## src/rtl/busca_instrucao.sv

```systemverilog
`default_nettype none
// +--------------------------------------------------------------------------+
// | busca_instrucao: instruction fetch with kernel/user modes, base offset,   |
// | region check and quantum preemption (counter under BUSCA_QUANTUM_EN).     |
// | Revision: 1.0                                                             |
// +--------------------------------------------------------------------------+
module busca_instrucao #(
  parameter int unsigned ADDR_WIDTH  = 32,
  parameter int unsigned ROTINA_BASE = 0,
  parameter int unsigned SO_BASE     = 200,
  parameter int unsigned REGION_SIZE = 200,
  parameter int unsigned QUANTUM     = 64
) (
  input  logic                  clock,
  input  logic                  reset,
  input  logic                  stall,
  input  logic                  desvio,
  input  logic [ADDR_WIDTH-1:0] alvo_desvio,
  input  logic                  iniciar_usuario,
  input  logic [ADDR_WIDTH-1:0] base_usuario,
  input  logic [ADDR_WIDTH-1:0] pc_usuario,
  input  logic                  fim_programa,
  output logic [ADDR_WIDTH-1:0] endereco,
  output logic                  modo_usuario,
  output logic                  troca_contexto,
  output logic [1:0]            motivo,
  output logic [ADDR_WIDTH-1:0] pc_salvo
);

  localparam logic [ADDR_WIDTH-1:0] C_ROTINA = ADDR_WIDTH'(ROTINA_BASE);
  localparam logic [ADDR_WIDTH-1:0] C_SO     = ADDR_WIDTH'(SO_BASE);
  localparam logic [ADDR_WIDTH-1:0] C_REGION = ADDR_WIDTH'(REGION_SIZE);
  localparam logic [1:0] C_MOT_NONE    = 2'b00;
  localparam logic [1:0] C_MOT_QUANTUM = 2'b01;
  localparam logic [1:0] C_MOT_FIM     = 2'b10;
  localparam logic [1:0] C_MOT_FAULT   = 2'b11;

  typedef enum logic [1:0] {
    ST_KERNEL = 2'd0,
    ST_USER   = 2'd1,
    ST_TRAP   = 2'd2
  } state_t;

  state_t                state_q, state_d;
  logic [ADDR_WIDTH-1:0] pc_q, pc_d;
  logic [ADDR_WIDTH-1:0] base_q, base_d;
  logic [ADDR_WIDTH-1:0] end_q, end_d;
  logic [ADDR_WIDTH-1:0] salvo_q, salvo_d;
  logic [1:0]            motivo_q, motivo_d;
  logic                  troca_q, troca_d;

  logic [ADDR_WIDTH-1:0] w_pc_next;
  logic                  w_fault;
  logic                  w_quantum_exp;
  logic                  w_trap;
  logic [1:0]            w_causa;
  logic                  w_start;
  logic                  w_user_adv;

  assign w_pc_next  = desvio ? alvo_desvio : (pc_q + ADDR_WIDTH'(1));
  assign w_fault    = (w_pc_next >= C_REGION);
  assign w_trap     = fim_programa | w_fault | w_quantum_exp;
  assign w_causa    = fim_programa ? C_MOT_FIM :
                      w_fault      ? C_MOT_FAULT : C_MOT_QUANTUM;
  assign w_start    = !stall && (state_q == ST_KERNEL) && iniciar_usuario;
  assign w_user_adv = !stall && (state_q == ST_USER);

`ifdef BUSCA_QUANTUM_EN
  localparam int unsigned CW = (QUANTUM > 0) ? $clog2(QUANTUM + 1) : 1;
  logic [CW-1:0] cnt_q, cnt_d;

  // Trap on the cycle whose decrement lands on zero (or when already drained).
  assign w_quantum_exp = (cnt_q <= CW'(1));

  always_comb begin
    cnt_d = cnt_q;
    if (w_start) begin
      cnt_d = CW'(QUANTUM);
    end else if (w_user_adv && (cnt_q != '0)) begin
      cnt_d = cnt_q - CW'(1);
    end
  end

  always_ff @(posedge clock or posedge reset) begin
    if (reset) begin
      cnt_q <= '0;
    end else begin
      cnt_q <= cnt_d;
    end
  end
`else
  wire w_unused_quantum = (QUANTUM != 0) & w_user_adv;
  assign w_quantum_exp = 1'b0;
`endif

  always_comb begin
    state_d  = state_q;
    pc_d     = pc_q;
    base_d   = base_q;
    end_d    = end_q;
    salvo_d  = salvo_q;
    motivo_d = motivo_q;
    troca_d  = troca_q;
    if (!stall) begin
      case (state_q)
        ST_KERNEL: begin
          if (iniciar_usuario) begin
            state_d = ST_USER;
            base_d  = base_usuario;
            pc_d    = pc_usuario;
            end_d   = base_usuario + pc_usuario;
          end else begin
            pc_d  = w_pc_next;
            end_d = w_pc_next;
          end
        end
        ST_USER: begin
          if (w_trap) begin
            // The branch is not taken on a trap; its target only becomes pc_salvo.
            state_d  = ST_TRAP;
            salvo_d  = w_pc_next;
            motivo_d = w_causa;
            troca_d  = 1'b1;
            pc_d     = C_ROTINA;
          end else begin
            pc_d  = w_pc_next;
            end_d = base_q + w_pc_next;
          end
        end
        ST_TRAP: begin
          state_d = ST_KERNEL;
          troca_d = 1'b0;
          end_d   = pc_q;
        end
        default: begin
          state_d = ST_KERNEL;
          troca_d = 1'b0;
        end
      endcase
    end
  end

  always_ff @(posedge clock or posedge reset) begin
    if (reset) begin
      state_q  <= ST_KERNEL;
      pc_q     <= C_SO;
      base_q   <= '0;
      end_q    <= C_SO;
      salvo_q  <= '0;
      motivo_q <= C_MOT_NONE;
      troca_q  <= 1'b0;
    end else begin
      state_q  <= state_d;
      pc_q     <= pc_d;
      base_q   <= base_d;
      end_q    <= end_d;
      salvo_q  <= salvo_d;
      motivo_q <= motivo_d;
      troca_q  <= troca_d;
    end
  end

  assign endereco       = end_q;
  assign modo_usuario   = (state_q == ST_USER);
  assign troca_contexto = troca_q;
  assign motivo         = motivo_q;
  assign pc_salvo       = salvo_q;

endmodule
`default_nettype wire

```

## config.mk

```make
export PLATFORM = ihp-sg13g2
export DESIGN_NAME = busca_instrucao
export DESIGN_NICKNAME = d
export VERILOG_FILES = /design/src/rtl/busca_instrucao.sv
export SDC_FILE = /design/constraint.sdc
export NUM_CORES = 1
export LEC_CHECK = 0
export BUFFER_PORTS_ARGS = -buffer_cell sg13g2_buf_2
export CORE_ASPECT_RATIO = 0.6
export CORE_MARGIN = 20
export CORE_UTILIZATION = 50
export CTS_BUF_LIST = sg13g2_buf_2
export DETAILED_ROUTE_END_ITERATION = 6
export GPL_ROUTABILITY_DRIVEN = 0
export GPL_TIMING_DRIVEN = 0
export MAX_ROUTING_LAYER = Metal4
export PLACE_DENSITY = 0.8
export SYNTH_ARGS = -nofsm -noshare
export SYNTH_HDL_FRONTEND = slang
export SYNTH_SLANG_ARGS = --single-unit
```

## constraint.sdc

```tcl
create_clock -name clock -period 4.4 [get_ports clock]
set_input_delay 1.32 -clock clock [delete_from_list [all_inputs] [get_ports clock]]
set_output_delay 1.32 -clock clock [all_outputs]
set_load 0.02 [all_outputs]
```

==> results.ini, run 1 <==
[run_status]
status = complete, but fails checks
violations = fanout limit

[clocking]
clockRootBuffer = buf_2
clkLatencyLatePin_ps = 470
clock_sinks = 133
path_clk_slew_ps = 60
cts_tree = built
cts_buffer_depth = 3
holdBufCountCts = 0
cts_made_buffers = 49
h-tree-depth = 5

[critical_path]
cpPeakStageDelay_ps = 230
slowest_stage = or4_1
cp_top_family = buffers and inverters
endpoint_kind = flip-flop
critical_path_class = input pin to flip-flop
required_ps = 4720
timing.critical_path.buf_inv = 13
cp.arrival_ps = 4630
critPathLaunchType = input pin
critPathMostFrequentCell = buf_2
cp_max_fo = 8
path_cells = buf_2 -> buf_2 -> buf_2 -> buf_2 -> buf_2 -> buf_1 -> buf_2 -> a22oi_1 -> nand2_1 -> or3_1 -> or4_1 -> nor4_2 -> nand3_1 -> or4_1 -> buf_4 -> o21ai_1 -> nand2_2 -> buf_8 -> buf_16 -> buf_2 -> buf_8 -> buf_1 -> o21ai_1

[grt]
antenna_found_initial = 0
grt_pass1_vias = 12300
grt_max_degree = 17
grt_pass1_wl_mm = 92.4
track_usage_pct = 19.3
grt_overflow_total = 0

[timing]
worst_slew_pin_slew_ps = 528
fmax_mhz = 232
skew_ps = 38.8
setup_viol = 0
relSlewSlack_pct = 79.0
hold_viol = 0
rsz0062_at_grt = false
fin_crit_ps = 4310
maxSlewViolCount = 0
drv_fanout = 1
period_share_pct = 98.1
setup_tns_ps = 0

[floorplan]
die_w_um = 299
fp.dieArea_mm2 = 0.0584
die_h_um = 195
num_rows = 40
initial_core_util_pct = 51.4
taps = 0
top_level_ports = 170
design.core.area_mm2 = 0.0391

[synth]
syn-cell-area_mm2 = 0.0201
syn_avg_cell_area_um2 = 13.3
synth.yosys.warnings = 1
syn_inst = 1517
yosysUniqueCellTypes = 36
ys.flop_type = dfrbpq_1
synth_fp_nets = 1619
synth-seq-cells = 133
yosysSeqAreaShare_pct = 32.4

[finish]
nets = 1900
fillers = 2265
antenna-diode-count = 0
drive_gt1_share_pct = 13.9
area_growth_syn_to_layout_pct = 12.1

[routing]
routed.top_layer = Metal4
routed-wl-metal4_mm = 4.12
metal3_length_mm = 33.1
drt_wl_total_mm = 64.0
drc_errors = 0
wire_per_inst_um = 35.5
first_pass_iters = 6
drtAntennaViolNets = 0
drt_iter0_drc = 1069
wl_metal2_mm = 26.8
viasPerCell = 6.89
vias = 12400

[job]
drv_cap = 0

[placement]
port_buffers = 139
dp_hpwl_mm = 52.0

[pwr]
ir_drop_mv = 3.70
p_total_mw = 5.13
power_density_mw_per_mm2 = 227
p_leak_nw = 1130

[min_path]
min_path_type = flip-flop to flip-flop

[routing by layer]
metal,global-route usage (%),up-vias
Metal3,26.4,735
Metal2,28.9,5835
Metal1,-,5841
Metal5,-,-
Metal4,0.674,0
[worst register-to-register path, stage delays in order (launching register included)]
cell,delay [ps]
dfrbpq_1,200
buf_8,80
buf_1,170
nand4_1,280
nor4_2,260
nand4_1,340
nor4_2,220
and2_1,140
buf_4,110
xnor2_1,90
nor2_1,50
a21oi_2,80
buf_1,220
nand3_1,120
or4_1,180
buf_4,100
o21ai_1,170
nand2_2,100
buf_8,100
buf_16,80
buf_2,160
buf_8,120
buf_1,180
o21ai_1,140
[cells by family after synthesis]
| family | count (synthesis) | synth area share [%] |
|---|---|---|
| AOI/OAI and AO/OA | 430 | 21.2 |
| buffers and inverters | 211 | 8.19 |
| and+or+nand+nor | 557 | 23.8 |
| DFF | 133 | 32.4 |
| xor gates and xnor gates | 130 | 9.38 |
| muxes | 56 | 5.05 |
[cell type report]
cell class                      count  area [um^2]  area share, %
Multi-Input combinational cell   1173        12000           53.1
Sequential cell                   133         6520           28.9
Timing Repair Buffer              230         1940           8.62
Buffer                            147         1300           5.74
Clock buffer                       49          445           1.97
Inverter                           64          352           1.56
Clock inverter                      5         27.2          0.121
[worst paths after layout]
| path | start | end | slack, ps | depth (start not counted) |
|---|---|---|---|---|
| setup reg to reg | pc_q[14] | endereco[8] | 560 | 23 |
| hold / removal | pc_salvo[28] | pc_salvo[28] | 290 | 2 |
| max in group asynchronous | reset | endereco[10] | 1940 | 7 |
| hold reg to reg | pc_salvo[28] | pc_salvo[28] | 290 | 2 |
| min in group asynchronous | reset | pc_salvo[29] | 1350 | 3 |
| setup / recovery | desvio | endereco[8] | 90 | 23 |
[Yosys cell counts (all sizes together), types with 14 or more instances]
library cell | count | area, um^2
mux2 | 56 | 1020
or2 | 23 | 209
nor3 | 30 | 279
nand2b | 23 | 209
and3 | 17 | 216
xnor2 | 100 | 1450
a221oi | 29 | 421
dfrbpq | 133 | 6520
o21ai | 205 | 1860
nor2 | 109 | 795
a21o | 37 | 470
and2 | 34 | 308
a21oi | 125 | 1150
buf | 147 | 1300
inv | 64 | 352
xor2 | 30 | 435
nand2 | 204 | 1480
nand3 | 44 | 399
nor2b | 16 | 145
a22oi | 34 | 369
nor4 | 14 | 185
[where the power goes]
group / switching, mW / internal [mW]
clock network: 0.361 / 0.223
logic: 1.33 / 0.833
registers: 0.175 / 2.20
total: 1.87 / 3.26
[layout by cell type, fill, tap and decap left out, types with 29 or more instances in the layout]
master    Yosys  final
and2_1       34     34
a21o_1       37     37
nor2_1      108    108
a221oi_1     29     29
xnor2_1     100    100
a22oi_1      34     34
nor3_1       29     29
a21oi_1     122    122
nand3_1      44     44
xor2_1       30     30
inv_1        62     67
mux2_1       56     56
buf_2        23    223
o21ai_1     205    205
buf_1       110    189
nand2_1     203    202
dfrbpq_1    133    133
[flip-flops by register name, summed over array words and instances (netlist names)]
signal / count
endereco: 32
state_q: 2
base_q: 32
motivo: 2
pc_q: 32
troca_contexto: 1
pc_salvo: 32
[repair_timing]
item | 4_1_cts | 5_1_grt
setup endpoints to repair | 37 | 24
gates cloned | 0 | 0
endpoints found under the hold margin | 0 | 0
setup buffers | 0 | 0
resized for setup | 9 | 5
[stage by stage]
stage	setup WS [ps]	util, %	hold slack (ps)	instances	cell area (um^2)
4_1_cts	77.4	57.6	291	1801	22500
2_1_floorplan	600	-	262	1517	20100
3_5_place_dp	-752	56.4	276	1747	22000
6_report	85.4	57.7	290	1801	22600
5_1_grt	29.1	57.7	302	1801	22600
3_3_place_gp	-524	54.7	272	1656	21400
Note: power is estimated with default switching activity, not from simulation.
==> run 2, diff against run 1 <==
==> constraint.sdc (replaced) <==
create_clock -name clock -period 4.4 [get_ports clock]
set_input_delay 0.44 -clock clock [delete_from_list [all_inputs] [get_ports clock]]
set_output_delay 0.44 -clock clock [all_outputs]
set_load 0.02 [all_outputs]
==> run 2 against run 1 <==
Net effect:
- via count decreased by 0.48%
- clock skew decreased by 2.4 ps
- highest routed layer unchanged
- sequential share of layout area about the same
- clock power about the same
- sequential power about the same
- combinational power about the same
- first-iteration DRC count increased by 1.9%
- routed wire length decreased by 0.15%
- clock-buffer cell count unchanged
- the flow still finishes with violations (fanout limit)
- critical path type is now flip-flop to flip-flop
- utilization decreased by 0.093 points
- die area unchanged
==> results.ini, run 2 (same netlist as run 1, synthesis figures left out) <==
[critical_path]
crit_start = pc_q[0]
cp.arrival_ps = 4340
r2r_slack_ps = 370
rr_worst_depth = 24
crit_end = endereco[22]
critical_path_class = flip-flop to flip-flop
slowest_stage = or4_1
rr_startpoint = pc_q[0]
critPathMostFrequentCell = or4_1
cp_max_fo = 8
r2r_end = endereco[22]
critPathLaunchType = flip-flop
required_ps = 4710
cpPeakStageDelay_ps = 280
endpoint_kind = flip-flop
path_cells = buf_2 -> nand3_1 -> buf_4 -> buf_1 -> or4_1 -> buf_2 -> o21ai_1 -> and3_1 -> buf_2 -> nand3_1 -> or4_1 -> or4_1 -> nor4_1 -> nand3_1 -> or4_1 -> buf_4 -> o21ai_1 -> nand2_2 -> buf_8 -> buf_16 -> buf_1 -> buf_8 -> buf_1 -> o21ai_1

[grt]
grt_overflow_total = 0
track_usage_pct = 19.3
grt_pass1_vias = 12300
grt_max_degree = 17
antenna_found_initial = 0
grt_pass1_wl_mm = 92.4

[timing]
period_share_pct = 91.7
skew_ps = 36.5
relSlewSlack_pct = 79.0
setup_tns_ps = 0
worst_slew_pin_slew_ps = 525
drv_fanout = 1
fin_crit_ps = 4030
setup_viol = 0
rsz0062_at_grt = false
maxSlewViolCount = 0
holdWs_ps = 133
fin_ws_ps = 366
fmax_mhz = 248
hold_viol = 0

[clocking]
cts_tree = built
path_clk_slew_ps = 60
clockRootBuffer = buf_2
clkLatencyLatePin_ps = 470
cts_buffer_depth = 3
cts_made_buffers = 49
holdBufCountCts = 0
postCtsSetupBuffers = 0
cts_resized = 0
h-tree-depth = 5
clock_sinks = 133

[floorplan]
fp.dieArea_mm2 = 0.0584
taps = 0
num_rows = 40
top_level_ports = 170
initial_core_util_pct = 51.4
design.core.area_mm2 = 0.0391
die_w_um = 299
die_h_um = 195

[routing]
drc_errors = 0
viasPerCell = 6.86
drt_wl_total_mm = 63.9
drt_iter0_drc = 1089
wire_per_inst_um = 35.5
vias = 12400
first_pass_iters = 5
drtAntennaViolNets = 0

[finish]
drive_gt1_share_pct = 13.1
layout_common_cells = buf_2 (211), o21ai_1 (205), nand2_1 (203)
area_growth_syn_to_layout_pct = 11.9
multi_input_area_mm2 = 0.0120
fin_util_pct = 57.6
nets = 1900
antenna-diode-count = 0
fillers = 2262
seq_area_mm2 = 0.00652
final_common_cell = buf_2

[pwr]
p_total_mw = 5.12
p_leak_nw = 1130
power_density_mw_per_mm2 = 227
ir_drop_mv = 3.71

[min_path]
min_path_type = input pin to flip-flop
hold_start = fim_programa

[placement]
dp_hpwl_mm = 52.0
place_ws_ps = 128
port_buffers = 139

[run_status]
status = complete, but fails checks
violations = fanout limit

[job]
drv_cap = 0

-- run 2: final cells by class --
type                       instances  area share [%]
multi-input combinational       1173            53.1
sequential                       133            28.9
timing repair buffer             230            8.53
buffer                           147            5.75
clock buffer                      49            1.97
inverter                          64            1.56
clock inverter                     5           0.121
-- run 2: worst min-delay path by stage --
stage / to / slack (ps) / depth (start not counted)
3_5_place_dp: endereco[2] / 280 / 2
4_1_cts: motivo[0] / 130 / 2
2_1_floorplan: endereco[6] / 260 / 2
3_3_place_gp: endereco[5] / 270 / 2
6_report: motivo[0] / 130 / 2
5_1_grt: motivo[0] / 70 / 2
-- run 2: critical path, delay by kind of cell, from the launching register on --
kind,cells,cell delay [ps]
DFF,1,180
buffers and inverters,11,1520
AOI/OAI and AO/OA,3,450
and+or+nand+nor,10,1750
-- run 2: metrics by stage --
stage / instances / instance area, um^2
2_1_floorplan: 1517 / 20100
3_3_place_gp: 1656 / 21400
3_5_place_dp: 1747 / 22000
4_1_cts: 1801 / 22500
5_1_grt: 1801 / 22500
6_report: 1801 / 22500
-- run 2: metal layers --
metal	track usage, %	wire [um]
Metal5	-	0
Metal4	0.638	4380
Metal2	28.9	26500
Metal3	26.4	33000
-- run 2: power by group --
| group | total, mW | internal [mW] | switching [mW] |
|---|---|---|---|
| combinational | 2.16 | 0.832 | 1.33 |
| clock | 0.582 | 0.223 | 0.358 |
| sequential | 2.38 | 2.20 | 0.174 |
==> run 3, diff against run 2 <==
--- a/config.mk
+++ b/config.mk
@@ -14,7 +14,8 @@
 export GPL_ROUTABILITY_DRIVEN = 0
 export GPL_TIMING_DRIVEN = 0
 export MAX_ROUTING_LAYER = Metal4
-export PLACE_DENSITY = 0.8
+export PLACE_DENSITY = 0.83
+export RECOVER_POWER = 25
 export SYNTH_ARGS = -nofsm -noshare
 export SYNTH_HDL_FRONTEND = slang
 export SYNTH_SLANG_ARGS = --single-unit
==> constraint.sdc (replaced) <==
create_clock -name clock -period 3.3 [get_ports clock]
set_input_delay 0.33 -clock clock [delete_from_list [all_inputs] [get_ports clock]]
set_output_delay 0.33 -clock clock [all_outputs]
set_load 0.02 [all_outputs]
==> run 3 against run 2 <==
Net effect:
- setup slack got worse by 360 ps
- the run ends with DRC, fanout limit unresolved
- sequential power increased by 34%
- register-to-register slack got worse by 360 ps
==> results.ini, run 3 (same netlist as run 1, synthesis figures left out) <==
[run_status]
status = complete, but fails checks
violations = DRC, fanout limit

[routing]
metal3_length_mm = 33.5
viasPerCell = 6.99
drc_errors = 17
first_pass_iters = 7
drt_iter0_drc = 1342
drt_wl_total_mm = 66.0
routed-wl-metal4_mm = 6.16
wire_per_inst_um = 35.5
vias = 13000
drtAntennaViolNets = 0
wl_metal2_mm = 26.4

[timing]
rsz0062_at_grt = true
relSlewSlack_pct = 78.1
worst_slew_pin_slew_ps = 548
maxSlewViolCount = 0
hold_viol = 0
fin_crit_ps = 3300
skew_ps = 49.8
fmax_mhz = 303
period_share_pct = 99.9
drv_fanout = 1
holdWs_ps = 41.6
setup_viol = 0

[pwr]
clkPwrFrac_pct = 11.1
combPwrFrac_pct = 43.0
p_leak_nw = 1110
power.share.sequential_pct = 45.9
p_int_mw = 4.43
switching_share_pct = 36.2
power_density_mw_per_mm2 = 297
p_switching_mw = 2.52
ir_drop_mv = 6.36

[finish]
final_common_cell = buf_1
fillers = 2165
layout_common_cells = buf_1 (227), buf_2 (224), o21ai_1 (205)
drive_gt1_share_pct = 15.3
nets = 1959
area_growth_syn_to_layout_pct = 16.3
fin_cells = 1860
antenna-diode-count = 0

[clocking]
clkLatencyLatePin_ps = 500
cts_buffer_depth = 3
cts_tree = built
cts_made_buffers = 49
clockRootBuffer = buf_2
clock_sinks = 133
h-tree-depth = 5
path_clk_slew_ps = 70

[floorplan]
design.core.area_mm2 = 0.0391
taps = 0
die_h_um = 195
fp.dieArea_mm2 = 0.0584
initial_core_util_pct = 51.4
top_level_ports = 170
num_rows = 40
die_w_um = 299

[critical_path]
cp.arrival_ps = 3660
endpoint_kind = flip-flop
r2r_slack_ps = 2
required_ps = 3670
cp_max_fo = 7
critical_path_class = flip-flop to flip-flop
critPathLaunchType = flip-flop

[grt]
grt_pass1_vias = 12300
track_usage_pct = 19.6
metal3_usage_pct = 26.4
grt_max_degree = 17
antenna_found_initial = 0
gr-usage-metal4_pct = 0.799
groute.layer.metal2.usage_pct = 29.6
grt_busiest_layer = Metal2
grt_overflow_total = 0
grt_pass1_wl_mm = 93.7

[placement]
port_buffers = 139
dp.cells = 1747
dp_hpwl_mm = 52.1

[job]
drv_cap = 0

[min_path]
min_path_type = input pin to flip-flop

[run 3: worst paths after layout]
check / from / end / cells after the start
setup / recovery: pc_q[1] / endereco[9] / 21
hold / removal: base_usuario[26] / base_q[26] / 3
setup reg to reg: pc_q[1] / endereco[9] / 21
hold reg to reg: endereco[20] / endereco[20] / 2
max in group asynchronous: reset / pc_salvo[10] / 6
min in group asynchronous: reset / pc_salvo[31] / 4
[run 3: repair_timing]
item	CTS	global route
pin swaps	14	35
setup buffers	20	45
gates cloned	0	0
resized for setup	25	53
endpoints found under the setup margin	71	60
hold buffers	1	1
hold endpoints to repair	1	1
[run 3: layout make-up]
cell class | count | area [um^2] | area share [%]
clock buffers | 49 | 445 | 1.90
inverters | 64 | 352 | 1.50
clock inverters | 5 | 27.2 | 0.116
multi-input cells | 1173 | 12000 | 51.4
flip-flops and latches | 133 | 6530 | 27.9
repair buffers | 295 | 2680 | 11.4
plain buffers | 141 | 1360 | 5.80
[run 3: worst max-delay path: stages (launching register included)]
cell and delay [ps]:
dfrbpq_2 230, and3_1 130, buf_2 120, nand4_1 310
o21ai_1 250, nand3_1 170, and2_2 160, nand2b_1 90
or4_1 240, nor4_2 170, nand3_1 140, or4_1 240
buf_8 90, o21ai_1 100, buf_1 110, nand2_2 60
buf_8 90, buf_16 70, buf_16 80, buf_1 80
buf_1 90, mux2_1 140
[run 3: metrics by stage]
| stage | setup slack [ps] | total power, mW | TNS [ps] | cell area [um^2] | util, % |
|---|---|---|---|---|---|
| after CTS | 8.02 | 6.74 | 0 | 22800 | 58.2 |
| final | 2.02 | 6.95 | 0 | 23400 | 59.8 |
| after detailed placement | -901 | 5.99 | -47800 | 22000 | 56.4 |
| after global placement | -588 | 5.86 | -70140 | 21400 | 54.7 |
| after floorplan | 490 | 4.98 | 0 | 20100 | - |
| after global routing | -57.6 | 7.25 | -814 | 23400 | 59.8 |
[run 3: power by group through the flow]
stage                     clock network [mW]  logic, mW  registers [mW]
after global routing                   0.828       3.19            3.23
after detailed placement                   0       2.80            3.20
final                                  0.772       2.99            3.19
after floorplan                            0       1.63            3.35
after global placement                     0       2.65            3.21
after CTS                              0.740       2.84            3.16
[run 3: metal layers]
| metal | part of all wire [%] | vias to the layer above |
|---|---|---|
| Metal5 | 0 | - |
| Metal4 | 9.3 | 0 |
| Metal2 | 40 | 5970 |
| Metal3 | 51 | 1067 |
| Metal1 | - | 5966 |
